This run uses the ASAP7 PDK with modified .lib files. The gates' delay, capacitance and power values were changed, so the results differ from those of the original ASAP7. The other PDK files (.lef, .gds, wire RC) are unchanged.

[src/rtl/accum_arbiter_if.sv]
// Bundle of request, sample and result handshakes for accum_arbiter.
// out_ovf exists only when ACCUM_ARBITER_SAT_EN is defined.
interface accum_arbiter_if #(
   parameter int NREQ = 4,
   parameter int W    = 16,
   parameter int LENW = 8
);
   localparam int IDW = (NREQ > 1) ? $clog2(NREQ) : 1;

   logic [NREQ-1:0]      req;
   logic [NREQ*LENW-1:0] len;
   logic [NREQ*W-1:0]    in_data;
   logic [NREQ-1:0]      in_valid;
   logic [NREQ-1:0]      in_ready;
   logic [NREQ-1:0]      gnt;
   logic [W-1:0]         out_sum;
   logic [IDW-1:0]       out_id;
   logic                 out_valid;
   logic                 out_ready;
   logic                 busy;
`ifdef ACCUM_ARBITER_SAT_EN
   logic                 out_ovf;
`endif

   modport master (
      output req, len, in_data, in_valid, out_ready,
      input  in_ready, gnt, out_sum, out_id, out_valid, busy
`ifdef ACCUM_ARBITER_SAT_EN
      , input out_ovf
`endif
   );

   modport slave (
      input  req, len, in_data, in_valid, out_ready,
      output in_ready, gnt, out_sum, out_id, out_valid, busy
`ifdef ACCUM_ARBITER_SAT_EN
      , output out_ovf
`endif
   );
endinterface

[src/rtl/accum_arbiter.sv]
// Round-robin shared burst accumulator: one requester at a time streams len samples, sum returned with its id.
// Define ACCUM_ARBITER_SAT_EN for saturating adds and a sticky out_ovf flag; default wraps modulo 2^W.
module accum_arbiter #(
   parameter int NREQ = 4,
   parameter int W    = 16,
   parameter int LENW = 8
) (
   input logic           clk,
   input logic           reset,
   accum_arbiter_if.slave bus
);
   localparam int IDW = (NREQ > 1) ? $clog2(NREQ) : 1;

   typedef enum logic [1:0] {IDLE = 2'd0, ACCUM = 2'd1, DONE = 2'd2} state_t;

   state_t          state, state_nxt;
   logic [NREQ-1:0] gnt_r;
   logic [IDW-1:0]  id_r;
   logic [IDW-1:0]  rr;
   logic [IDW-1:0]  pick;
   logic            found;
   logic [LENW-1:0] lreg;
   logic [LENW-1:0] count;
   logic [W-1:0]    acc;
   logic            xfer;
   logic            last;
   logic            busy_c;
   logic            out_valid_c;
`ifdef ACCUM_ARBITER_SAT_EN
   logic            ovf;
`endif

   logic [LENW-1:0] len_a  [NREQ];
   logic [W-1:0]    data_a [NREQ];

   for (genvar i = 0; i < NREQ; i++) begin : g_unpack
      assign len_a[i]  = bus.len[i*LENW +: LENW];
      assign data_a[i] = bus.in_data[i*W +: W];
   end

   function automatic logic [W-1:0] accum_add(input logic [W-1:0] a, input logic [W-1:0] b);
`ifdef ACCUM_ARBITER_SAT_EN
      logic [W:0] s;
      s = {1'b0, a} + {1'b0, b};
      return s[W] ? {W{1'b1}} : s[W-1:0];
`else
      return a + b;
`endif
   endfunction

`ifdef ACCUM_ARBITER_SAT_EN
   function automatic logic add_carry(input logic [W-1:0] a, input logic [W-1:0] b);
      logic [W:0] s;
      s = {1'b0, a} + {1'b0, b};
      return s[W];
   endfunction
`endif

   // First requesting index at or above the rr pointer, wrapping around.
   always_comb begin
      logic [IDW-1:0] cand;
      found = 1'b0;
      pick  = '0;
      cand  = '0;
      for (int k = 0; k < NREQ; k++) begin
         cand = IDW'((int'(rr) + k) % NREQ);
         if (!found && bus.req[cand]) begin
            found = 1'b1;
            pick  = cand;
         end
      end
   end

   assign xfer = (state == ACCUM) && bus.in_valid[id_r];
   assign last = xfer && (count == lreg - 1'b1);

   always_ff @(posedge clk or negedge reset) begin
      if (!reset) state <= IDLE;
      else        state <= state_nxt;
   end

   always_comb begin
      state_nxt   = state;
      busy_c      = 1'b1;
      out_valid_c = 1'b0;
      case (state)
         IDLE: begin
            busy_c = 1'b0;
            if (found) state_nxt = (len_a[pick] == '0) ? DONE : ACCUM;
         end
         ACCUM: begin
            if (last) state_nxt = DONE;
         end
         DONE: begin
            out_valid_c = 1'b1;
            if (bus.out_ready) state_nxt = IDLE;
         end
         default: state_nxt = IDLE;
      endcase
   end

   // Burst context is captured at grant time; len changes mid-burst are not seen.
   always_ff @(posedge clk or negedge reset) begin
      if (!reset) begin
         gnt_r <= '0;
         id_r  <= '0;
         rr    <= '0;
         lreg  <= '0;
         count <= '0;
         acc   <= '0;
`ifdef ACCUM_ARBITER_SAT_EN
         ovf   <= 1'b0;
`endif
      end else begin
         case (state)
            IDLE: begin
               if (found) begin
                  gnt_r <= {{(NREQ-1){1'b0}}, 1'b1} << pick;
                  id_r  <= pick;
                  lreg  <= len_a[pick];
                  count <= '0;
                  acc   <= '0;
`ifdef ACCUM_ARBITER_SAT_EN
                  ovf   <= 1'b0;
`endif
               end
            end
            ACCUM: begin
               if (xfer) begin
                  acc   <= accum_add(acc, data_a[id_r]);
                  count <= count + 1'b1;
`ifdef ACCUM_ARBITER_SAT_EN
                  ovf   <= ovf | add_carry(acc, data_a[id_r]);
`endif
               end
            end
            DONE: begin
               if (bus.out_ready) begin
                  rr    <= (id_r == IDW'(NREQ-1)) ? '0 : id_r + 1'b1;
                  gnt_r <= '0;
               end
            end
            default: ;
         endcase
      end
   end

   // gnt_r is one-hot on id_r, so it doubles as the in_ready mask while accumulating.
   assign bus.in_ready  = (state == ACCUM) ? gnt_r : '0;
   assign bus.gnt       = gnt_r;
   assign bus.out_sum   = acc;
   assign bus.out_id    = id_r;
   assign bus.out_valid = out_valid_c;
   assign bus.busy      = busy_c;
`ifdef ACCUM_ARBITER_SAT_EN
   assign bus.out_ovf   = ovf;
`endif
endmodule
[src/flat_wrapper.sv]
// flat-port wrapper written by rule: the top's interface ports become plain ports
module accum_arbiter_flat 
#(
   parameter int NREQ = 4,
   parameter int W    = 16,
   parameter int LENW = 8
)
  (clk, reset, bus_req, bus_len, bus_in_data, bus_in_valid, bus_out_ready, bus_in_ready, bus_gnt, bus_out_sum, bus_out_id, bus_out_valid, bus_busy);
  accum_arbiter_if #(.NREQ(NREQ), .W(W), .LENW(LENW)) bus_i ();
  input logic clk;
  input logic reset;
  input wire logic [$bits(bus_i.req)-1:0] bus_req;
  input wire logic [$bits(bus_i.len)-1:0] bus_len;
  input wire logic [$bits(bus_i.in_data)-1:0] bus_in_data;
  input wire logic [$bits(bus_i.in_valid)-1:0] bus_in_valid;
  input wire logic [$bits(bus_i.out_ready)-1:0] bus_out_ready;
  output wire logic [$bits(bus_i.in_ready)-1:0] bus_in_ready;
  output wire logic [$bits(bus_i.gnt)-1:0] bus_gnt;
  output wire logic [$bits(bus_i.out_sum)-1:0] bus_out_sum;
  output wire logic [$bits(bus_i.out_id)-1:0] bus_out_id;
  output wire logic [$bits(bus_i.out_valid)-1:0] bus_out_valid;
  output wire logic [$bits(bus_i.busy)-1:0] bus_busy;
  assign bus_i.req = bus_req;
  assign bus_i.len = bus_len;
  assign bus_i.in_data = bus_in_data;
  assign bus_i.in_valid = bus_in_valid;
  assign bus_i.out_ready = bus_out_ready;
  assign bus_in_ready = bus_i.in_ready;
  assign bus_gnt = bus_i.gnt;
  assign bus_out_sum = bus_i.out_sum;
  assign bus_out_id = bus_i.out_id;
  assign bus_out_valid = bus_i.out_valid;
  assign bus_busy = bus_i.busy;
  accum_arbiter #(.NREQ(NREQ), .W(W), .LENW(LENW)) u_core (.clk(clk), .reset(reset), .bus(bus_i));
endmodule
[config.mk]
export PLATFORM = asap7
export DESIGN_NAME = accum_arbiter_flat
export DESIGN_NICKNAME = d
export VERILOG_FILES = /design/src/rtl/accum_arbiter_if.sv /design/src/rtl/accum_arbiter.sv /design/src/flat_wrapper.sv
export SDC_FILE = /design/constraint.sdc
export NUM_CORES = 1
export LEC_CHECK = 0
export BC_NLDM_LIB_FILES = /design/modified/asap7sc7p5t_AO_RVT_FF_nldm_211120.lib /design/modified/asap7sc7p5t_INVBUF_RVT_FF_nldm_220122.lib /design/modified/asap7sc7p5t_OA_RVT_FF_nldm_211120.lib /design/modified/asap7sc7p5t_SIMPLE_RVT_FF_nldm_211120.lib /design/modified/asap7sc7p5t_SEQ_RVT_FF_nldm_220123.lib
export BUFFER_PORTS_ARGS = -buffer_cell BUFx2_ASAP7_75t_R
export CORE_MARGIN = 1
export CORE_UTILIZATION = 45
export CORNER = BC
export DETAILED_ROUTE_END_ITERATION = 12
export PLACE_DENSITY_LB_ADDON = 0.1
export SETUP_SLACK_MARGIN = 10.0
export SYNTH_ARGS = -nofsm -noshare
export SYNTH_HDL_FRONTEND = slang
export SYNTH_SLANG_ARGS = --single-unit
[constraint.sdc]
# times in ps, capacitances in fF
create_clock -name clk -period 450 [get_ports clk]
set_input_delay 90 -clock clk [delete_from_list [all_inputs] [get_ports clk]]
set_output_delay 90 -clock clk [all_outputs]
set_load 5 [all_outputs]
[asap7_excerpts/config.mk]
# From asap7/config.mk (excerpt)
# The design's config.mk overrides what is set with ?=.
export DONT_USE_CELLS          = *x1p*_ASAP7* *xp*_ASAP7*
export DONT_USE_CELLS          += SDF* ICG*
export IO_PLACER_H             ?= M4
export IO_PLACER_V             ?= M5
export PLACE_DENSITY ?= 0.60
export MIN_ROUTING_LAYER       ?= M2
export MIN_CLK_ROUTING_LAYER   ?= M4
export MAX_ROUTING_LAYER       ?= M7
[asap7_excerpts/tech.lef]
# From asap7/lef/asap7_tech_1x_201209.lef (excerpt)
LAYER M2
  TYPE ROUTING ;
  DIRECTION HORIZONTAL ;
  WIDTH 0.018 ;
  PITCH 0.045 0.036 ;
END M2
LAYER M3
  TYPE ROUTING ;
  DIRECTION VERTICAL ;
  PITCH 0.036 ;
  WIDTH 0.018 ;
END M3
LAYER M4
  TYPE ROUTING ;
  DIRECTION HORIZONTAL ;
  PITCH 0.048 ;
  WIDTH 0.024 ;
END M4
LAYER M5
  TYPE ROUTING ;
  DIRECTION VERTICAL ;
  PITCH 0.048 ;
  WIDTH 0.024 ;
END M5
LAYER M6
  TYPE ROUTING ;
  DIRECTION HORIZONTAL ;
  PITCH 0.064 ;
  WIDTH 0.032 ;
END M6
LAYER M7
  TYPE ROUTING ;
  DIRECTION VERTICAL ;
  PITCH 0.064 ;
  WIDTH 0.032 ;
  TYPE ROUTING ;
  DIRECTION VERTICAL ;
END M7
# From asap7/lef/asap7sc7p5t_28_R_1x_220121a.lef (excerpt)
SITE asap7sc7p5t
  CLASS CORE ;
  SIZE 0.054 BY 0.270 ;
END asap7sc7p5t
[asap7_excerpts/setRC.tcl]
# From asap7/setRC.tcl (excerpt)
# Resistance in kohm and capacitance in fF, per um of wire. Final timing uses extracted values instead.
set_layer_rc -layer M2 -resistance 4.62311E-02 -capacitance 1.84542E-01
set_layer_rc -layer M3 -resistance 3.63251E-02 -capacitance 1.53955E-01
set_layer_rc -layer M4 -resistance 2.03083E-02 -capacitance 1.89434E-01
set_layer_rc -layer M5 -resistance 1.93005E-02 -capacitance 1.71593E-01
set_layer_rc -layer M6 -resistance 1.18619E-02 -capacitance 1.76146E-01
set_layer_rc -layer M7 -resistance 1.25311E-02 -capacitance 1.47030E-01
set_wire_rc -signal -resistance 3.23151E-02 -capacitance 1.73323E-01
set_wire_rc -clock -resistance 5.13971E-02 -capacitance 1.44549E-01
[asap7_excerpts/modified/cells.lib]
/* modified .lib (not the original values) */
/* Excerpt of the modified library that the flow read. Cells: for some kinds of gate, the type with
   the most instances after synthesis of run 1. It also covers part of the worst setup path after
   synthesis of run 1. Some of that path's arcs have their delay table, with only the index points
   near the path's slews and loads. Where several tables fit an arc's edges, the slowest sets its
   delay; tables that set no delay on this path are left out. Further tables are examples, with
   their first few index points only. All files have the units and conditions of the first.
   Everything else is left out. */
/* /design/modified/asap7sc7p5t_AO_RVT_FF_nldm_211120.lib (modified) */
library (asap7sc7p5t_AO_RVT_FF_nldm_211120) {
  delay_model : table_lookup;
  capacitive_load_unit (1,ff);
  leakage_power_unit : "1pW";
  time_unit : "1ps";
  voltage_unit : "1V";
  nom_voltage : 0.77;
  lu_table_template (delay_template_7x7_x1) {
    variable_1 : input_net_transition;
    variable_2 : total_output_net_capacitance;
  }
  power_lut_template (power_template_7x7_x1) {
    variable_1 : input_transition_time;
    variable_2 : total_output_net_capacitance;
  }
  cell (AO21x1_ASAP7_75t_R) {
    area : 0.08748;
    leakage_power () {
      value : 63.1516;
    }
    pin (Y) {
      direction : output;
      function : "(A1 * A2) + (B)";
      timing () {
        related_pin : "B";
        timing_sense : positive_unate;
        timing_type : combinational;
        when : "(!A1 * A2)";
        cell_rise (delay_template_7x7_x1) {
          index_1 ("5, 10");
          index_2 ("0.72, 1.44");
          values ( \
            "8.79155, 10.606", \
            "10.057, 11.8476" \
          );
        }
      }
      internal_power () {
        related_pin : "B";
        when : "(!A1 * !A2)";
        rise_power (power_template_7x7_x1) {
          index_1 ("5, 10, 20");
          index_2 ("0.72, 1.44, 2.88");
          values ( \
            "0.251617, 0.263454, 0.27372", \
            "0.239536, 0.249276, 0.259901", \
            "0.232462, 0.241291, 0.252512" \
          );
        }
      }
    }
    pin (A1) {
      direction : input;
      capacitance : 0.675809;
    }
    pin (A2) {
      direction : input;
      capacitance : 0.691249;
    }
    pin (B) {
      direction : input;
      capacitance : 0.691565;
    }
  }
}
/* /design/modified/asap7sc7p5t_INVBUF_RVT_FF_nldm_220122.lib (modified) */
library (asap7sc7p5t_INVBUF_RVT_FF_nldm_211120) {
  lu_table_template (delay_template_7x7_x1) {
    variable_1 : input_net_transition;
    variable_2 : total_output_net_capacitance;
  }
  cell (BUFx2_ASAP7_75t_R) {
    area : 0.0729;
    leakage_power () {
      value : 53.9267;
    }
    pin (Y) {
      direction : output;
      function : "A";
    }
    pin (A) {
      direction : input;
      capacitance : 0.68091;
    }
  }
  cell (BUFx3_ASAP7_75t_R) {
    area : 0.08748;
    pin (Y) {
      direction : output;
      function : "A";
      timing () {
        related_pin : "A";
        timing_sense : positive_unate;
        timing_type : combinational;
        cell_rise (delay_template_7x7_x1) {
          index_1 ("20, 40");
          index_2 ("2.88, 5.76, 11.52");
          values ( \
            "16.4453, 19.1707, 24.119", \
            "19.8608, 22.6169, 27.6519" \
          );
        }
      }
    }
    pin (A) {
      direction : input;
      capacitance : 0.818345;
    }
  }
  cell (INVx1_ASAP7_75t_R) {
    area : 0.04374;
    leakage_power () {
      value : 23.8098;
    }
    pin (Y) {
      direction : output;
      function : "!A";
      timing () {
        related_pin : "A";
        timing_sense : negative_unate;
        timing_type : combinational;
        cell_fall (delay_template_7x7_x1) {
          index_1 ("5, 10, 20, 40");
          index_2 ("0.72, 1.44, 2.88, 5.76");
          values ( \
            "4.92824, 6.69773, 10.2158, 17.2192", \
            "6.20595, 8.33355, 11.9382, 18.8733", \
            "7.81347, 10.6682, 15.0768, 22.3117", \
            "9.81857, 13.6675, 19.629, 28.6124" \
          );
        }
      }
    }
    pin (A) {
      direction : input;
      capacitance : 0.567484;
    }
  }
}
/* /design/modified/asap7sc7p5t_OA_RVT_FF_nldm_211120.lib (modified) */
library (asap7sc7p5t_OA_RVT_FF_nldm_211120) {
  lu_table_template (delay_template_7x7_x1) {
    variable_1 : input_net_transition;
    variable_2 : total_output_net_capacitance;
  }
  power_lut_template (power_template_7x7_x1) {
    variable_1 : input_transition_time;
    variable_2 : total_output_net_capacitance;
  }
  cell (OA211x2_ASAP7_75t_R) {
    area : 0.11664;
    leakage_power () {
      value : 117.561;
    }
    pin (Y) {
      direction : output;
      function : "(A1 * B * C) + (A2 * B * C)";
      timing () {
        related_pin : "C";
        timing_sense : positive_unate;
        timing_type : combinational;
        when : "(A1 * !A2 * B)";
        cell_rise (delay_template_7x7_x1) {
          index_1 ("10, 20, 40, 80");
          index_2 ("1.44, 2.88, 5.76");
          values ( \
            "16.9818, 19.3153, 23.1856", \
            "18.0821, 20.4035, 24.2653", \
            "19.7901, 22.1598, 26.0731", \
            "22.1305, 24.5452, 28.5372" \
          );
        }
      }
      internal_power () {
        related_pin : "C";
        when : "(!A1 * A2 * B)";
        rise_power (power_template_7x7_x1) {
          index_1 ("5, 10");
          index_2 ("1.44, 2.88, 5.76");
          values ( \
            "0.328945, 0.337544, 0.350779", \
            "0.325894, 0.334202, 0.347552" \
          );
        }
      }
    }
    pin (A1) {
      direction : input;
      capacitance : 0.671046;
    }
    pin (A2) {
      direction : input;
      capacitance : 0.70732;
    }
    pin (B) {
      direction : input;
      capacitance : 0.541901;
    }
    pin (C) {
      direction : input;
      capacitance : 0.554604;
    }
  }
}
/* /design/modified/asap7sc7p5t_SIMPLE_RVT_FF_nldm_211120.lib (modified) */
library (asap7sc7p5t_SIMPLE_RVT_FF_nldm_250407) {
  lu_table_template (delay_template_7x7) {
    variable_1 : input_net_transition;
    variable_2 : total_output_net_capacitance;
  }
  cell (AND2x2_ASAP7_75t_R) {
    area : 0.08748;
    cell_leakage_power : 81.3367;
    leakage_power () {
      value : 81.3367;
    }
    pin (Y) {
      direction : output;
      function : "(A * B)";
    }
    pin (A) {
      direction : input;
      capacitance : 0.695598;
    }
    pin (B) {
      direction : input;
      capacitance : 0.709724;
    }
  }
  cell (AND3x1_ASAP7_75t_R) {
    area : 0.08748;
    pin (Y) {
      direction : output;
      function : "(A * B * C)";
      timing () {
        related_pin : "A";
        timing_sense : positive_unate;
        timing_type : combinational;
        cell_rise (delay_template_7x7) {
          index_1 ("5, 10");
          index_2 ("0.72, 1.44");
          values ( \
            "15.0723, 17.522", \
            "16.2739, 18.7099" \
          );
        }
      }
    }
    pin (A) {
      direction : input;
      capacitance : 0.803586;
    }
    pin (B) {
      direction : input;
      capacitance : 0.75331;
    }
    pin (C) {
      direction : input;
      capacitance : 0.793863;
    }
  }
  cell (FAx1_ASAP7_75t_R) {
    area : 0.20412;
    pin (CON) {
      direction : output;
      function : "(!A * !B) + (!A * !CI) + (!B * !CI)";
      timing () {
        related_pin : "B";
        timing_sense : negative_unate;
        timing_type : combinational;
        when : "(!A * CI)";
        cell_rise (delay_template_7x7) {
          index_1 ("5, 10, 20");
          index_2 ("1.44, 2.88, 5.76, 11.52");
          values ( \
            "16.9364, 23.6675, 36.9182, 63.2511", \
            "18.1866, 24.9689, 38.2803, 64.6517", \
            "20.841, 27.6721, 41.059, 67.4859" \
          );
        }
      }
    }
    pin (SN) {
      direction : output;
      function : "(A * B * !CI) + (A * !B * CI) + (!A * B * CI) + (!A * !B * !CI)";
    }
    pin (A) {
      direction : input;
      capacitance : 2.39064;
    }
    pin (B) {
      direction : input;
      capacitance : 2.62312;
    }
    pin (CI) {
      direction : input;
      capacitance : 1.93201;
    }
  }
  cell (MAJx2_ASAP7_75t_R) {
    area : 0.13122;
    cell_leakage_power : 93.9919;
    leakage_power () {
      value : 93.9919;
    }
    pin (Y) {
      direction : output;
      function : "(A * B) + (A * C) + (B * C)";
    }
    pin (A) {
      direction : input;
      capacitance : 0.772304;
    }
    pin (B) {
      direction : input;
      capacitance : 1.46332;
    }
    pin (C) {
      direction : input;
      capacitance : 1.26016;
    }
  }
  cell (NAND2x1_ASAP7_75t_R) {
    area : 0.08748;
    cell_leakage_power : 67.181;
    leakage_power () {
      value : 67.181;
    }
    pin (Y) {
      direction : output;
      function : "(!A) + (!B)";
      timing () {
        related_pin : "A";
        timing_sense : negative_unate;
        timing_type : combinational;
        cell_rise (delay_template_7x7) {
          index_1 ("5, 10");
          index_2 ("0.72, 1.44");
          values ( \
            "6.1264, 7.70819", \
            "7.42124, 9.01248" \
          );
        }
      }
    }
    pin (A) {
      direction : input;
      capacitance : 1.24083;
    }
    pin (B) {
      direction : input;
      capacitance : 1.24263;
    }
  }
  cell (NOR2x1_ASAP7_75t_R) {
    area : 0.08748;
    cell_leakage_power : 34.4047;
    leakage_power () {
      value : 34.4047;
    }
    pin (Y) {
      direction : output;
      function : "(!A * !B)";
      timing () {
        related_pin : "A";
        timing_sense : negative_unate;
        timing_type : combinational;
        cell_rise (delay_template_7x7) {
          index_1 ("5, 10, 20");
          index_2 ("0.72, 1.44, 2.88");
          values ( \
            "7.07036, 9.03887, 12.889", \
            "8.34035, 10.3717, 14.2411", \
            "9.97651, 12.3984, 16.6979" \
          );
        }
      }
    }
    pin (A) {
      direction : input;
      capacitance : 1.37269;
    }
    pin (B) {
      direction : input;
      capacitance : 1.39128;
    }
  }
  cell (OR2x2_ASAP7_75t_R) {
    area : 0.08748;
    cell_leakage_power : 134.567;
    leakage_power () {
      value : 134.567;
    }
    pin (Y) {
      direction : output;
      function : "(A) + (B)";
    }
    pin (A) {
      direction : input;
      capacitance : 0.568378;
    }
    pin (B) {
      direction : input;
      capacitance : 0.566322;
    }
  }
  cell (OR3x1_ASAP7_75t_R) {
    area : 0.08748;
    pin (Y) {
      direction : output;
      function : "(A) + (B) + (C)";
      timing () {
        related_pin : "C";
        timing_sense : positive_unate;
        timing_type : combinational;
        cell_rise (delay_template_7x7) {
          index_1 ("5, 10, 20");
          index_2 ("0.72, 1.44");
          values ( \
            "12.0972, 14.4491", \
            "13.7765, 16.1158", \
            "16.3606, 18.7327" \
          );
        }
      }
    }
    pin (A) {
      direction : input;
      capacitance : 0.647158;
    }
    pin (B) {
      direction : input;
      capacitance : 0.607055;
    }
    pin (C) {
      direction : input;
      capacitance : 0.639805;
    }
  }
  cell (TIEHIx1_ASAP7_75t_R) {
    area : 0.04374;
    cell_leakage_power : 0.588095;
    leakage_power () {
      value : 0.588095;
    }
    pin (H) {
      direction : output;
      function : "1";
    }
  }
  cell (XNOR2x2_ASAP7_75t_R) {
    area : 0.16038;
    cell_leakage_power : 106.512;
    leakage_power () {
      value : 106.512;
    }
    pin (Y) {
      direction : output;
      function : "(A * B) + (!A * !B)";
    }
    pin (A) {
      direction : input;
      capacitance : 1.09306;
    }
    pin (B) {
      direction : input;
      capacitance : 1.02448;
    }
  }
  cell (XOR2x2_ASAP7_75t_R) {
    area : 0.16038;
    pin (Y) {
      direction : output;
      function : "(A * !B) + (!A * B)";
      timing () {
        related_pin : "B";
        timing_sense : non_unate;
        timing_type : combinational;
        cell_rise (delay_template_7x7) {
          index_1 ("10, 20");
          index_2 ("1.44, 2.88, 5.76");
          values ( \
            "28.6931, 31.6601, 36.7102", \
            "32.0381, 35.0025, 40.0552" \
          );
        }
      }
    }
    pin (A) {
      direction : input;
      capacitance : 1.00578;
    }
    pin (B) {
      direction : input;
      capacitance : 1.09256;
    }
  }
}
/* /design/modified/asap7sc7p5t_SEQ_RVT_FF_nldm_220123.lib (modified) */
library (asap7sc7p5t_SEQ_RVT_FF_nldm_220123) {
  lu_table_template (delay_template_7x7) {
    variable_1 : input_net_transition;
    variable_2 : total_output_net_capacitance;
  }
  power_lut_template (passive_power_template_7x1) {
    variable_1 : input_transition_time;
  }
  cell (DFFASRHQNx1_ASAP7_75t_R) {
    area : 0.37908;
    leakage_power () {
      value : 223.085;
    }
    pin (QN) {
      direction : output;
      function : "IQN";
      timing () {
        related_pin : "CLK";
        timing_sense : non_unate;
        timing_type : rising_edge;
        cell_fall (delay_template_7x7) {
          index_1 ("5, 10");
          index_2 ("1.44, 2.88, 5.76");
          values ( \
            "46.1024, 53.3025, 64.2845", \
            "47.8548, 55.0557, 66.0344" \
          );
        }
      }
    }
    pin (CLK) {
      direction : input;
      capacitance : 0.618877;
      internal_power () {
        when : "(!D * !RESETN * !SETN * !QN)";
        rise_power (passive_power_template_7x1) {
          index_1 ("5, 10");
          values ( \
            "0.632205, 0.623057" \
          );
        }
      }
    }
    pin (D) {
      direction : input;
      capacitance : 0.766818;
    }
    pin (RESETN) {
      direction : input;
      capacitance : 0.987578;
    }
    pin (SETN) {
      direction : input;
      capacitance : 1.43229;
    }
    ff (IQN,IQNN) {
      clear : "!SETN";
      clocked_on : "CLK";
      next_state : "!D";
      preset : "!RESETN";
    }
  }
}
The following results are with the modified .lib, not the original.
# Word level (Yosys, flattened, before mapping)
# Cells that the tools add are included.
[word_totals]
reg_bits = 42
input_bits = 107
out_inout_bits = 28
elab_cells = 91
[op_classes]
add_sub_neg = 7
n_lt_le_gt_ge = 7
n_eq_ne = 8
shifts = 1
muxes = 42
bitwise = 2
reduce_logical = 17
[op_table]
columns = ["op", "count"]
rows = [
  ["2-to-1 mux 16 bit", 4],
  ["binary-select mux 16 bit (select 2 bit)", 1],
  ["2-to-1 mux 8 bit", 4],
  ["one-hot mux 16 bit (2 select lines)", 1],
  ["2-to-1 mux 2 bit", 9],
  ["adder 16 bit", 1],
  ["binary-select mux 8 bit (select 2 bit)", 1],
  ["one-hot mux 8 bit (2 select lines)", 1],
  ["less-than comparator 2 x 3 -> 1 bit, second input constant", 5],
  ["2-to-1 mux 4 bit", 3],
  ["2-to-1 mux 1 bit", 11],
  ["binary-select mux 1 bit (select 2 bit)", 5],
  ["AND reduction 3 bit", 3],
  ["adder 8 x 1 -> 8 bit, second input constant", 1],
  ["== test 8 bit", 1],
  ["logical NOT 8 bit", 1],
  ["one-hot mux 4 bit (2 select lines)", 1],
  ["subtractor 8 x 1 -> 8 bit, second input constant", 1],
  ["greater-or-equal comparator 3 bit, second input constant", 2],
  ["!= test 2 x 1 -> 1 bit, second input constant", 3],
  ["inverter 2 -> 3 bit", 2],
  ["one-hot mux 2 bit (3 select lines)", 1],
  ["logical AND 1 bit", 5],
  ["adder 2 x 1 -> 2 bit, second input constant", 2],
  ["9 further kinds", 15],
]

# Depth between registers and ports, before layout
# Gate-level depths: netlist of run 1.
[depth]
word_depth = 20
mapped_depth = 14
mapped_depth_nobuf = 12

# Worst setup path before layout of run 1
# Ideal clock, no wire load.
[synth_path]
path_type = "flip-flop to flip-flop"
startpoint = "register u_core.id_r[0] (netlist: u_core.bus.out_id[0])"
endpoint = "register u_core.acc[14] (netlist: u_core.bus.out_sum[14])"
setup_ps = 16.8
arrival_ps = 298.4
t_required_ps = 433.2
path_slack_ps = 134.8
stages_incl_launch_ff = 14
n_path_buf = 1
period_less_slack_ps = 315.2
path_cell_list = "DFFASRHQNx1 > INVx3 > BUFx3 > OA211x2 > OR3x1 > INVx1 > FAx1 > AO211x2 > AO211x2 > AO21x1 > AND3x1 > XOR2x2 > AND3x1 > AO21x1"
[synth_between]
elab_chain_cells = 7
elab_cells_between_ends = 12
cone_classes = "add/sub (1); eq/ne (1); mux (7); bitwise (1); reduce/logical (2)"
[synth_lines]
columns = ["element", "line_no", "source"]
rows = [
  ["from (decl)", "accum_arbiter.sv:18", "logic [IDW-1:0] id_r;"],
  ["from (signal assigned)", "accum_arbiter.sv:119", "id_r <= pick;"],
  ["inverter 2 -> 3 bit (not written as such)", "accum_arbiter.sv:130", "acc <= accum_add(acc, data_a[id_r]);"],
  ["binary-select mux 16 bit (select 2 bit)", "accum_arbiter.sv:130", ""],
  ["2-to-1 mux 16 bit (not written as such) (2 in series)", "accum_arbiter.sv:130", ""],
  ["adder 16 bit", "accum_arbiter.sv:47", "return a + b;"],
  ["2-to-1 mux 16 bit", "accum_arbiter.sv:129", "if (xfer) begin"],
  ["one-hot mux 16 bit (2 select lines)", "accum_arbiter.sv:115", "case (state)"],
  ["to (signal assigned)", "accum_arbiter.sv:130", ""],
  ["to (decl)", "accum_arbiter.sv:24", "logic [W-1:0] acc;"],
]
# Parallel ways exist; a longest one is shown, timed or not. The select of a mux whose other input is x is not followed.
# A chain may end at the register's enable or synchronous reset.

# Final worst setup path of run 1
[layout_path]
startpoint = "register u_core.id_r[1] (netlist: u_core.bus.out_id[1])"
endpoint = "register u_core.acc[14] (netlist: u_core.bus.out_sum[14])"
# Same word-level chain as after synthesis.

# Cells and area after synthesis of run 1, for the excerpt's cell types
[synth_cell_usage]
columns = ["cell", "count", "total_area_um2"]
rows = [
  ["INVx1", 65, 2.843],
  ["AO21x1", 51, 4.461],
  ["NAND2x1", 43, 3.762],
  ["DFFASRHQNx1", 42, 15.921],
  ["OA211x2", 33, 3.849],
  ["AND2x2", 32, 2.799],
  ["OR2x2", 32, 2.799],
  ["NOR2x1", 26, 2.274],
  ["OR3x1", 24, 2.100],
  ["BUFx2", 18, 1.312],
  ["AND3x1", 16, 1.400],
  ["XNOR2x2", 14, 2.245],
  ["XOR2x2", 11, 1.764],
  ["MAJx2", 6, 0.787],
  ["BUFx3", 2, 0.175],
  ["FAx1", 1, 0.204],
  ["TIEHIx1", 1, 0.044],
  ["types not in the excerpt (22)", 119, 14.755],
  ["all cells", 536, 63.496],
]

# Worst setup path after synthesis of run 1, arc by arc
# Ideal clock, no wire load.
[synth_path_start]
path_type = "flip-flop to flip-flop"
launch_clock_arrival_ps = 0.0
[synth_arcs]
columns = ["cell", "pins", "edge_in_out", "in_slew_ps", "fanout", "load_fF", "arc_delay_ps"]
rows = [
  ["DFFASRHQNx1", "CLK -> QN", "rise -> fall", 0.0, 5, 3.94, 55.6],
  ["INVx3", "A -> Y", "fall -> rise", 36.3, 9, 5.26, 16.6],
  ["BUFx3", "A -> Y", "rise -> rise", 20.3, 10, 10.46, 23.3],
  ["OA211x2", "C -> Y", "rise -> rise", 22.6, 2, 1.19, 17.9],
  ["OR3x1", "C -> Y", "rise -> rise", 7.7, 2, 1.15, 14.4],
  ["INVx1", "A -> Y", "rise -> fall", 10.9, 1, 2.62, 11.6],
  ["FAx1", "B -> CON", "fall -> rise", 15.9, 3, 3.19, 28.0],
  ["AO211x2", "A1 -> Y", "rise -> rise", 49.1, 2, 1.77, 27.5],
  ["AO211x2", "A1 -> Y", "rise -> rise", 9.5, 2, 1.37, 18.4],
  ["AO21x1", "A1 -> Y", "rise -> rise", 8.0, 1, 0.80, 11.1],
  ["AND3x1", "A -> Y", "rise -> rise", 7.0, 1, 1.09, 16.8],
  ["XOR2x2", "B -> Y", "rise -> rise", 10.6, 2, 2.13, 30.3],
  ["AND3x1", "C -> Y", "rise -> rise", 12.5, 1, 0.68, 16.9],
  ["AO21x1", "B -> Y", "rise -> rise", 8.9, 1, 0.77, 9.9],
]
[synth_path_end]
arrival_ps = 298.4
t_required_ps = 433.2
path_slack_ps = 134.8

The following results are with the modified .lib, not the original.
==> impl_metrics.py, run 1 <==
metrics = {
    "timing": {
        "final_hold_viol_count": 0,
        "fmax_ghz": 2.721,
        "rsz0062_at_grt": "no",
        "worstMarginPinSlew_ps": 180.5,
        "slew_viol_final": 0,
        "final.setup.tns_ps": 0,
        "fin_skew_ps": 2.601,
        "min_period_over_period": 0.8166,
        "post-route-min-period_ps": 367.5,
        "tightest_slew_margin_relative_to_the_limit": 0.4359,
        "finalSetupViolations": 0,
    },
    "detailed_routing": {
        "ant_nets": 0,
        "wl_um": 1452,
        "routed_wire_length_per_instance_um": 1.852,
        "drc": 0,
        "via_count": 5407,
        "via_per_inst": 6.897,
        "drt_iter0_drc": 150,
        "dr.pass1.iters": 2,
    },
    "cts": {
        "cts_max_level": 2,
        "cts.repair.resized": 0,
        "cts_hold_buf": 0,
        "max-clock-path-buffers": 2,
        "clk_pin_slew_worst_paths_ps": 20,
        "cts_tree": "built",
        "cts_made_buffers": 5,
        "cts.sinks": 42,
        "cts_setup_buffers": 0,
        "clk_root_buffer_cell": "BUFx4_ASAP7_75t_R",
        "clock_latency_late_sink_ps": 42,
    },
    "synthesis": {
        "synth_cell_types": 39,
        "netlist.top_cell.by_area": "DFFASRHQNx1_ASAP7_75t_R",
        "ys_seq_area_frac": 0.2507,
        "synth_cells": 536,
        "ys_dominant_reg_cell": "DFFASRHQNx1_ASAP7_75t_R",
        "synthesis.area_per_instance_um2": 0.1185,
        "ys_ff_latch": 42,
        "synthesized_area_um2": 63.50,
        "ys_top_cells_by_area": "DFFASRHQNx1_ASAP7_75t_R (25%), AO21x1_ASAP7_75t_R (7.0%), OA211x2_ASAP7_75t_R (6.1%)",
        "synth_top_area_frac": 0.2507,
        "async_flop_share": 1.000,
        "synth.yosys.warnings": 1,
    },
    "status": {
        "run_status": "completed",
    },
    "pwr": {
        "netSwitchingPower_mw": 0.9409,
        "power_mw": 2.539,
        "power_leakage_nw": 39.72,
        "power_frac_comb": 0.744,
        "cellInternalPower_mw": 1.598,
        "clkPwrFrac": 0.044,
        "powerDensity_nw_per_um2": 33180,
        "irDropWorstVdd_uv": 7206,
        "power.sequential.fraction": 0.212,
        "p_sw_frac": 0.3706,
    },
    "worst_setup_path": {
        "slowest_delay_ps": 83,
        "crit_path_end_kind": "flip-flop",
        "crit_type": "reg2reg",
        "worstPathCellList": "BUFx6f > NAND2x1 > OA211x2 > NOR3x1 > OR4x1 > OR5x1 > AO21x1 > AND3x1 > XOR2x2 > AND3x1 > AO21x1",
        "worst-endpoint-required_ps": 478,
        "library_cell_contributing_the_largest_single_delay_on_the_critical_path": "DFFASRHQNx1_ASAP7_75t_R",
        "r2r_slack_ps": 83,
        "startpoint_type": "flip-flop",
        "worst-path-max-fanout": 46,
        "critPathArrivalTime_ps": 396,
    },
    "hold_path": {
        "hold_class": "reg2reg",
    },
    "floorplanning": {
        "dieHeight_um": 13.88,
        "initial_core_util": 0.4625,
        "rows": 43,
        "io-pin-count": 135,
        "die_area_um2": 192.6,
        "dieWidth_um": 13.88,
        "core_area_um2": 137.3,
    },
    "global_route": {
        "grt.overflow.total": 0,
        "grt_usage": 0.09239,
        "grt_first_pass_wirelength_um": 2335,
        "grt_pass1_vias": 5081,
        "grt_start_max_net_pins": 47,
    },
    "layout": {
        "antennaDiodeCount": 0,
        "finish.utilization": 0.5573,
        "flow.area_growth_from_synthesis_pct": 20.50,
        "final_common_cell": "BUFx2_ASAP7_75t_R",
        "layout_cell_share_with_drive_strength_beyond_1": 0.4413,
        "layout.cells.most_common_list": "BUFx2_ASAP7_75t_R (134), INVx1_ASAP7_75t_R (65), AO21x1_ASAP7_75t_R (51), NAND2x1_ASAP7_75t_R (43)",
        "finalNetCount": 806,
    },
    "placed_design": {
        "placement.io_buffers": 134,
        "dpl.hpwl_um": 1192,
        "routabilityCongestion": 0.5645,
    },
    "flow_run": {
        "max_cap_viol_count": 0,
    },
}
[metal layers]
layer	routed length, µm	vias to the layer above	track usage	part of all wire
M1	-	2124	-	-
M2	570	2849	0.2125	0.39
M3	623	348	0.1655	0.43
M4	170	86	0.04268	0.12
M5	87	0	0.03617	0.060
M6	0	0	0	0
M7	0	-	0	0
[state kept, by name (all words and copies together), names as in the netlist]
signal,cells
u_core.count,8
u_core.bus.out_id,2
u_core.lreg,8
u_core.bus.out_sum,16
u_core.state,2
u_core.bus.gnt,4
u_core.rr,2
[logic make-up after synthesis]
| group | after synthesis | synth area share |
|---|---|---|
| adders and majority gates | 7 | 0.01561 |
| and+or+nand+nor | 198 | 0.2868 |
| other | 1 | 0.0006889 |
| buffers and inverters | 91 | 0.08175 |
| AOI/OAI and AO/OA | 170 | 0.2958 |
| xor gates and xnor gates | 27 | 0.06866 |
| DFF | 42 | 0.2507 |
[final cells by class]
cell class | count | area (µm²)
fill | 807 | 60.78
multi-input combinational | 402 | 42.34
sequential | 42 | 15.92
timing repair buffer | 138 | 10.18
inverter | 67 | 3.003
tap | 86 | 2.508
tie | 42 | 1.837
clock buffer | 6 | 0.6269
clock inverter | 1 | 0.1021
[critical path, delay by kind of cell, from the launching register on]
kind | cells | cell delay, ps
AND/OR/NAND/NOR | 6 | 136
flip-flops | 1 | 83
XOR/XNOR | 1 | 29
buffers and inverters | 1 | 34
AO/OA/AOI/OAI | 3 | 48
[final timing paths]
| kind | start | end | depth (start not counted) |
|---|---|---|---|
| worst min-delay path | u_core.bus.out_sum[15] | u_core.bus.out_sum[15] | 1 |
| worst max-delay path | u_core.bus.out_id[1] | u_core.bus.out_sum[14] | 11 |
| worst min register to register | u_core.bus.out_sum[15] | u_core.bus.out_sum[15] | 1 |
| max in group asynchronous | reset | u_core.bus.out_id[1] | 1 |
| min in group asynchronous | reset | u_core.bus.out_sum[8] | 1 |
| worst max register to register | u_core.bus.out_id[1] | u_core.bus.out_sum[14] | 11 |
[power by group through the flow]
stage,Combinational [mW],Sequential [mW],Clock [mW]
2_1_floorplan,1.75,0.526,0
3_3_place_gp,1.88,0.546,0
3_5_place_dp,1.89,0.547,0
4_1_cts,1.89,0.539,0.113
5_1_grt,1.95,0.545,0.118
6_report,1.89,0.539,0.112
[metrics by stage]
step,std cells,setup WS [ps],hold WS (ps),instance area (µm²)
2_1_floorplan,577,134.8,46.00,65.29
3_3_place_gp,777,100.9,47.51,75.79
3_5_place_dp,777,99.65,48.22,75.79
4_1_cts,784,95.45,48.37,76.52
5_1_grt,784,80.90,50.01,76.52
6_report,784,82.52,48.44,76.52
[cell usage after synthesis, types with 2 or more instances]
cell type / instances
INVx1_ASAP7_75t_R: 65
AO21x1_ASAP7_75t_R: 51
NAND2x1_ASAP7_75t_R: 43
DFFASRHQNx1_ASAP7_75t_R: 42
OA211x2_ASAP7_75t_R: 33
AND2x2_ASAP7_75t_R: 32
OR2x2_ASAP7_75t_R: 32
NOR2x1_ASAP7_75t_R: 26
OA21x2_ASAP7_75t_R: 25
OAI21x1_ASAP7_75t_R: 25
OR3x1_ASAP7_75t_R: 24
BUFx2_ASAP7_75t_R: 18
AND3x1_ASAP7_75t_R: 16
XNOR2x2_ASAP7_75t_R: 14
AO32x1_ASAP7_75t_R: 12
OR4x1_ASAP7_75t_R: 12
XOR2x2_ASAP7_75t_R: 11
AOI21x1_ASAP7_75t_R: 9
NOR3x1_ASAP7_75t_R: 8
MAJx2_ASAP7_75t_R: 6
AO22x1_ASAP7_75t_R: 4
OA31x2_ASAP7_75t_R: 4
BUFx6f_ASAP7_75t_R: 3
AND5x1_ASAP7_75t_R: 2
AO211x2_ASAP7_75t_R: 2
BUFx3_ASAP7_75t_R: 2
OR5x1_ASAP7_75t_R: 2
XNOR2x1_ASAP7_75t_R: 2
No activity file was read; power rests on OpenSTA's default activity.
==> run 2, diff against run 1 <==
ABC_AREA = 1   (was unset)
clock period = 310 ps   (was 450 ps; I/O delays follow)
The following results are with the modified .lib, not the original.
==> impl_metrics.py, run 2 <==
metrics = {
    "layout": {
        "number_of_flip_flops_in_the_largest_register": 16,
        "flow.area_growth_from_synthesis_pct": 20.47,
        "multi_input_area_um2": 50.51,
        "finalNetCount": 918,
        "layout.area.seq_um2": 15.92,
        "layout_cell_share_with_drive_strength_beyond_1": 0.3551,
        "antennaDiodeCount": 0,
        "layout.filler_cells": 911,
        "final_common_cell": "BUFx2_ASAP7_75t_R",
        "layout.cells.most_common_list": "BUFx2_ASAP7_75t_R (134), NAND2x1_ASAP7_75t_R (119), INVx1_ASAP7_75t_R (93), OAI21x1_ASAP7_75t_R (74)",
    },
    "synthesis": {
        "ys_top_cells_by_area": "DFFASRHQNx1_ASAP7_75t_R (22%), NAND2x1_ASAP7_75t_R (14%), OAI21x1_ASAP7_75t_R (12%)",
        "yosys.area_share.adder": 0.004581,
        "netlist.top_cell.by_area": "DFFASRHQNx1_ASAP7_75t_R",
        "synthXorXnorAreaFrac": 0.05039,
        "synth-compound-area-share": 0.2932,
        "synthesized_area_um2": 73.21,
        "ys_ff_latch": 42,
        "async_flop_share": 1.000,
        "synthesis.area_per_instance_um2": 0.1158,
        "synth_cell_types": 34,
        "ys_seq_area_frac": 0.2175,
        "synth_commonest_cells": "NAND2x1_ASAP7_75t_R (119), INVx1_ASAP7_75t_R (92), OAI21x1_ASAP7_75t_R (74)",
        "ys_dominant_reg_cell": "DFFASRHQNx1_ASAP7_75t_R",
        "synth_cells": 632,
        "synth_top_area_frac": 0.2175,
        "synth_comb_area_leader": "simple AND/OR/NAND/NOR gates",
        "yosys.cell_count.top_type": "NAND2x1_ASAP7_75t_R",
        "synthSimpleGateAreaFrac": 0.3418,
        "synth.yosys.warnings": 1,
    },
    "worst_setup_path": {
        "critPathArrivalTime_ps": 317,
        "timing.critical_path.max_delay_family": "simple AND/OR/NAND/NOR gates",
        "cp.buffers_inverters": 2,
        "worst-path-max-fanout": 18,
        "worstPathCellList": "INVx2 > OA21x2 > OAI21x1 > NAND2x1 > XOR2x2 > INVx1 > NAND2x1 > NOR2x1 > AND2x2 > NAND2x1 > NAND2x1 > AND2x2 > OAI21x1",
        "worst_path_most_repeated_cell": "NAND2x1_ASAP7_75t_R",
        "startpoint_type": "flip-flop",
        "crit_type": "reg2reg",
        "slowest_delay_ps": 54,
        "worst-endpoint-required_ps": 338,
        "library_cell_contributing_the_largest_single_delay_on_the_critical_path": "DFFASRHQNx1_ASAP7_75t_R",
        "crit_path_end_kind": "flip-flop",
    },
    "global_route": {
        "grt_start_max_net_pins": 43,
        "grt.overflow.total": 0,
        "grt_first_pass_wirelength_um": 2550,
        "grt_pass1_vias": 5707,
        "grt_usage": 0.08983,
    },
    "detailed_routing": {
        "drt-m2-wl_um": 561,
        "dr.pass1.iters": 3,
        "drc": 0,
        "via_per_inst": 6.268,
        "ant_nets": 0,
        "drt_iter0_drc": 90,
        "route.m3.wl_um": 776,
        "via_count": 5660,
        "wl_m4_um": 124,
        "wl_um": 1554,
        "top_layer_used": "M5",
        "routed_wire_length_per_instance_um": 1.721,
    },
    "floorplanning": {
        "io-pin-count": 135,
        "die_area_um2": 217.7,
        "dieWidth_um": 14.75,
        "core_area_um2": 157.6,
        "dieHeight_um": 14.75,
        "initial_core_util": 0.4645,
        "rows": 46,
    },
    "cts": {
        "cts_max_level": 2,
        "cts_hold_buf": 0,
        "cts_made_buffers": 5,
        "clock_latency_late_sink_ps": 42,
        "cts.sinks": 42,
        "clk_root_buffer_cell": "BUFx4_ASAP7_75t_R",
        "clk_pin_slew_worst_paths_ps": 21,
        "max-clock-path-buffers": 2,
        "cts_tree": "built",
    },
    "timing": {
        "finalSetupViolations": 0,
        "fmax_ghz": 3.459,
        "tightest_slew_margin_relative_to_the_limit": 0.4637,
        "final.setup.tns_ps": 0,
        "rsz0062_at_grt": "no",
        "min_period_over_period": 0.9325,
        "fin_skew_ps": 3.075,
        "final_hold_viol_count": 0,
        "worstMarginPinSlew_ps": 171.6,
        "slew_viol_final": 0,
        "post-route-min-period_ps": 289.1,
    },
    "pwr": {
        "power_leakage_nw": 43.59,
        "irDropWorstVdd_uv": 11860,
        "powerDensity_nw_per_um2": 47480,
        "power_mw": 4.187,
    },
    "hold_path": {
        "hold_class": "in2async",
    },
    "placed_design": {
        "routabilityCongestion": 0.5609,
        "dpl.hpwl_um": 1291,
        "placement.io_buffers": 134,
    },
    "status": {
        "run_status": "completed",
    },
    "flow_run": {
        "max_cap_viol_count": 0,
    },
}
[run 2: cell count changes in the layout (fill, tap and decap cells not counted), moves of 28 or more]
| cell | previous run | this run |
|---|---|---|
| OAI21x1_ASAP7_75t_R | 25 | 74 |
| OA211x2_ASAP7_75t_R | 33 | 0 |
| AOI21x1_ASAP7_75t_R | 9 | 38 |
| INVx1_ASAP7_75t_R | 65 | 93 |
| NAND2x1_ASAP7_75t_R | 43 | 119 |
| OR2x2_ASAP7_75t_R | 32 | 3 |
[run 2: what timing repair did]
item                       4_1_cts  5_1_grt
setup endpoints to repair        0        7
setup buffers                    0        2
resized for setup                0        2
[run 2: path summary, 6_finish.rpt]
| check | start | endpoint | slack [ps] | cells past startpoint |
|---|---|---|---|---|
| hold reg to reg | u_core.bus.out_sum[6] | u_core.bus.out_sum[6] | 44 | 1 |
| setup / recovery | u_core.bus.out_id[1] | u_core.bus.out_sum[13] | 21 | 13 |
| min in group clk | bus_out_ready | u_core.state[1] | 37 | 4 |
| hold / removal | reset | u_core.bus.out_sum[5] | 36 | 1 |
| max in group asynchronous | reset | u_core.lreg[6] | 232 | 1 |
| setup reg to reg | u_core.bus.out_id[1] | u_core.bus.out_sum[13] | 21 | 13 |
[run 2: through the flow]
stage	setup WS (ps)	area, µm²	hold WS [ps]	instances	utilization
3_3_place_gp	23.22	86.77	43.23	892	0.5505
5_1_grt	10.69	88.19	36.20	903	0.5596
3_5_place_dp	20.69	86.77	44.06	892	0.5505
4_1_cts	16.79	87.86	35.95	900	0.5574
6_report	20.91	88.19	36.05	903	0.5596
2_1_floorplan	10.25	75.12	41.81	673	-
[run 2: cell families (layout without fill, tap and decap cells)]
kind of cell,Yosys count,count (layout)
xor+xnor,23,23
other cells,1,42
fa+ha+maj,2,2
compound gates,191,191
flops,42,42
buf+inv,121,259
simple gates,252,252
[run 2: power by group]
part	switching (mW)	internal, mW
Clock	0.0850	0.139
Sequential	0.0583	0.578
Combinational	1.83	1.50
[run 2: worst reg2reg max path, stage delays in order (launching register included)]
cell,delay [ps]
DFFASRHQNx1_ASAP7_75t_R,54
INVx2_ASAP7_75t_R,38
OA21x2_ASAP7_75t_R,26
OAI21x1_ASAP7_75t_R,8
NAND2x1_ASAP7_75t_R,10
XOR2x2_ASAP7_75t_R,34
INVx1_ASAP7_75t_R,17
NAND2x1_ASAP7_75t_R,18
NOR2x1_ASAP7_75t_R,16
AND2x2_ASAP7_75t_R,18
NAND2x1_ASAP7_75t_R,7
NAND2x1_ASAP7_75t_R,8
AND2x2_ASAP7_75t_R,16
OAI21x1_ASAP7_75t_R,7
[run 2: layer usage]
metal / vias to the layer above / GRT usage
M6: 0 / 0
M1: 2326 / -
M5: 0 / 0.03764
M3: 263 / 0.1914
M7: - / 0
M2: 2997 / 0.1798
M4: 74 / 0.02687
[run 2: final cells by class]
class                           count  share of cell area
Clock buffer                        6             0.01075
Clock inverter                      2            0.001653
Inverter                           99             0.05108
Multi-Input combinational cell    468              0.5727
Sequential cell                    42              0.1805
Tap cell                           92             0.03042
Tie cell                           42             0.02083
Timing Repair Buffer              152              0.1321
==> run 3, diff against run 2 <==
BUFFER_PORTS_ARGS = unset   (was -buffer_cell BUFx2_ASAP7_75t_R)
DONT_BUFFER_PORTS = 1   (was unset)
The following results are with the modified .lib, not the original.
==> impl_metrics.py, run 3 (synthesis gave the netlist of run 2 again) <==
metrics = {
    "timing": {
        "final_hold_viol_count": 0,
        "tightest_slew_margin_relative_to_the_limit": 0.4809,
        "fmax_ghz": 3.325,
        "finalSetupViolations": 0,
        "slew_viol_final": 0,
        "final.setup.tns_ps": 0,
        "post-route-min-period_ps": 300.8,
        "min_period_over_period": 0.9702,
        "worstMarginPinSlew_ps": 166.1,
        "fin_skew_ps": 3.059,
        "rsz0062_at_grt": "no",
        "worst_slack_ps": 9.225,
    },
    "cts": {
        "clock_latency_late_sink_ps": 42,
        "max-clock-path-buffers": 2,
        "cts.sinks": 42,
        "cts_max_level": 2,
        "clk_pin_slew_worst_paths_ps": 20,
        "cts_tree": "built",
        "clk_root_buffer_cell": "BUFx4_ASAP7_75t_R",
        "cts_made_buffers": 5,
    },
    "layout": {
        "final_cell_count_no_fill": 772,
        "layout.cells.most_common_list": "NAND2x1_ASAP7_75t_R (119), INVx1_ASAP7_75t_R (92), OAI21x1_ASAP7_75t_R (74), DFFASRHQNx1_ASAP7_75t_R (42), TIEHIx1_ASAP7_75t_R (42)",
        "layout_cell_share_with_drive_strength_beyond_1": 0.2338,
        "final_common_cell": "NAND2x1_ASAP7_75t_R",
        "number_of_flip_flops_in_the_largest_register": 16,
        "finalNetCount": 787,
        "flow.area_growth_from_synthesis_pct": 7.190,
        "antennaDiodeCount": 0,
        "layout.filler_cells": 895,
        "stdcell_area_um2": 78.47,
    },
    "detailed_routing": {
        "via_per_inst": 6.648,
        "drt_iter0_drc": 97,
        "drc": 0,
        "dr.pass1.iters": 3,
        "routed_wire_length_per_instance_um": 1.895,
        "via_count": 5132,
        "ant_nets": 0,
        "wl_um": 1463,
    },
    "worst_setup_path": {
        "crit_type": "reg2reg",
        "worst-path-max-fanout": 35,
        "crit_path_end_kind": "flip-flop",
        "startpoint_type": "flip-flop",
        "r2r_slack_ps": 9,
        "critPathArrivalTime_ps": 328,
        "worst-endpoint-required_ps": 337,
    },
    "hold_path": {
        "hold_class": "in2reg",
    },
    "placed_design": {
        "dpl.hpwl_um": 1231,
        "post-place-ws_ps": 19.27,
        "placed_cell_area_um2": 76.97,
        "routabilityCongestion": 0.5572,
        "post-place-cells": 757,
        "placement.io_buffers": 0,
    },
    "global_route": {
        "grt_pass1_vias": 4970,
        "grt.overflow.total": 0,
        "grt_usage": 0.08472,
        "grt_first_pass_wirelength_um": 2368,
        "grt_start_max_net_pins": 43,
    },
    "floorplanning": {
        "rows": 46,
        "die_area_um2": 217.7,
        "core_area_um2": 157.6,
        "dieWidth_um": 14.75,
        "initial_core_util": 0.4645,
        "dieHeight_um": 14.75,
        "io-pin-count": 135,
    },
    "status": {
        "run_status": "completed",
    },
    "flow_run": {
        "max_cap_viol_count": 0,
    },
}
## run 3: cell types whose count changed in the layout (fill, tap and decap cells not counted), sizes merged
| cell | delta |
|---|---|
| BUF | -132 |
| INV | +1 |
## run 3: final cells by class
type	count	area, µm²	area share
Multi-Input combinational cell	468	50.56	0.6444
Timing Repair inverter	1	0.05832	0.0007432
Clock inverter	2	0.1166	0.001486
Clock buffer	6	0.6269	0.007990
Timing Repair Buffer	20	2.143	0.02731
Tap cell	92	2.683	0.03419
Sequential cell	42	15.92	0.2029
Tie cell	42	1.837	0.02341
Inverter	99	4.520	0.05760
## run 3: layer usage
metal,vias up,wire (µm),global-route usage
M1,2064,-,-
M2,2772,512,0.1705
M3,224,733,0.1777
M4,72,134,0.02928
M5,0,83,0.03417
M6,0,0,0
M7,-,0,0
## run 3: timing repair
action / in CTS / in global routing
setup buffers: 0 / 5
setup endpoints to repair: 0 / 7
hold buffers: 1 / 0
resized for setup: 0 / 7
endpoints found under the hold margin: 42 / 0
## run 3: path summary, 6_finish.rpt
check | start | end | cells past startpoint
worst min-delay path | bus_out_ready | u_core.state[1] | 3
worst max register to register | u_core.bus.out_id[0] | u_core.bus.out_sum[13] | 13
max in group asynchronous | reset | u_core.lreg[5] | 1
worst max-delay path | u_core.bus.out_id[0] | u_core.bus.out_sum[13] | 13
min in group asynchronous | reset | u_core.bus.out_sum[5] | 1
worst min register to register | u_core.bus.out_sum[6] | u_core.bus.out_sum[6] | 1
## run 3: critical path: stages (launching register included)
cell	delay [ps]
DFFASRHQNx1_ASAP7_75t_R	56
BUFx10_ASAP7_75t_R	24
OA21x2_ASAP7_75t_R	25
OAI21x1_ASAP7_75t_R	7
NAND2x1_ASAP7_75t_R	10
XOR2x2_ASAP7_75t_R	34
INVx1_ASAP7_75t_R	16
NAND2x1_ASAP7_75t_R	18
NOR2x1_ASAP7_75t_R	15
AND2x2_ASAP7_75t_R	17
NAND2x1_ASAP7_75t_R	7
NAND2x1_ASAP7_75t_R	8
AND2x2_ASAP7_75t_R	16
OAI21x1_ASAP7_75t_R	7
## run 3: metrics by stage
| stage | utilization | hold slack [ps] |
|---|---|---|
| 2_1_floorplan | - | 41.81 |
| 3_3_place_gp | 0.4883 | 42.85 |
| 3_5_place_dp | 0.4883 | 43.18 |
| 4_1_cts | 0.4935 | 22.87 |
| 5_1_grt | 0.4979 | 23.39 |
| 6_report | 0.4979 | 24.00 |
Power of run 3 is left out: the tool's default activity adds up to more than one toggle a clock period on the data nets, which glitch-free logic cannot reach.
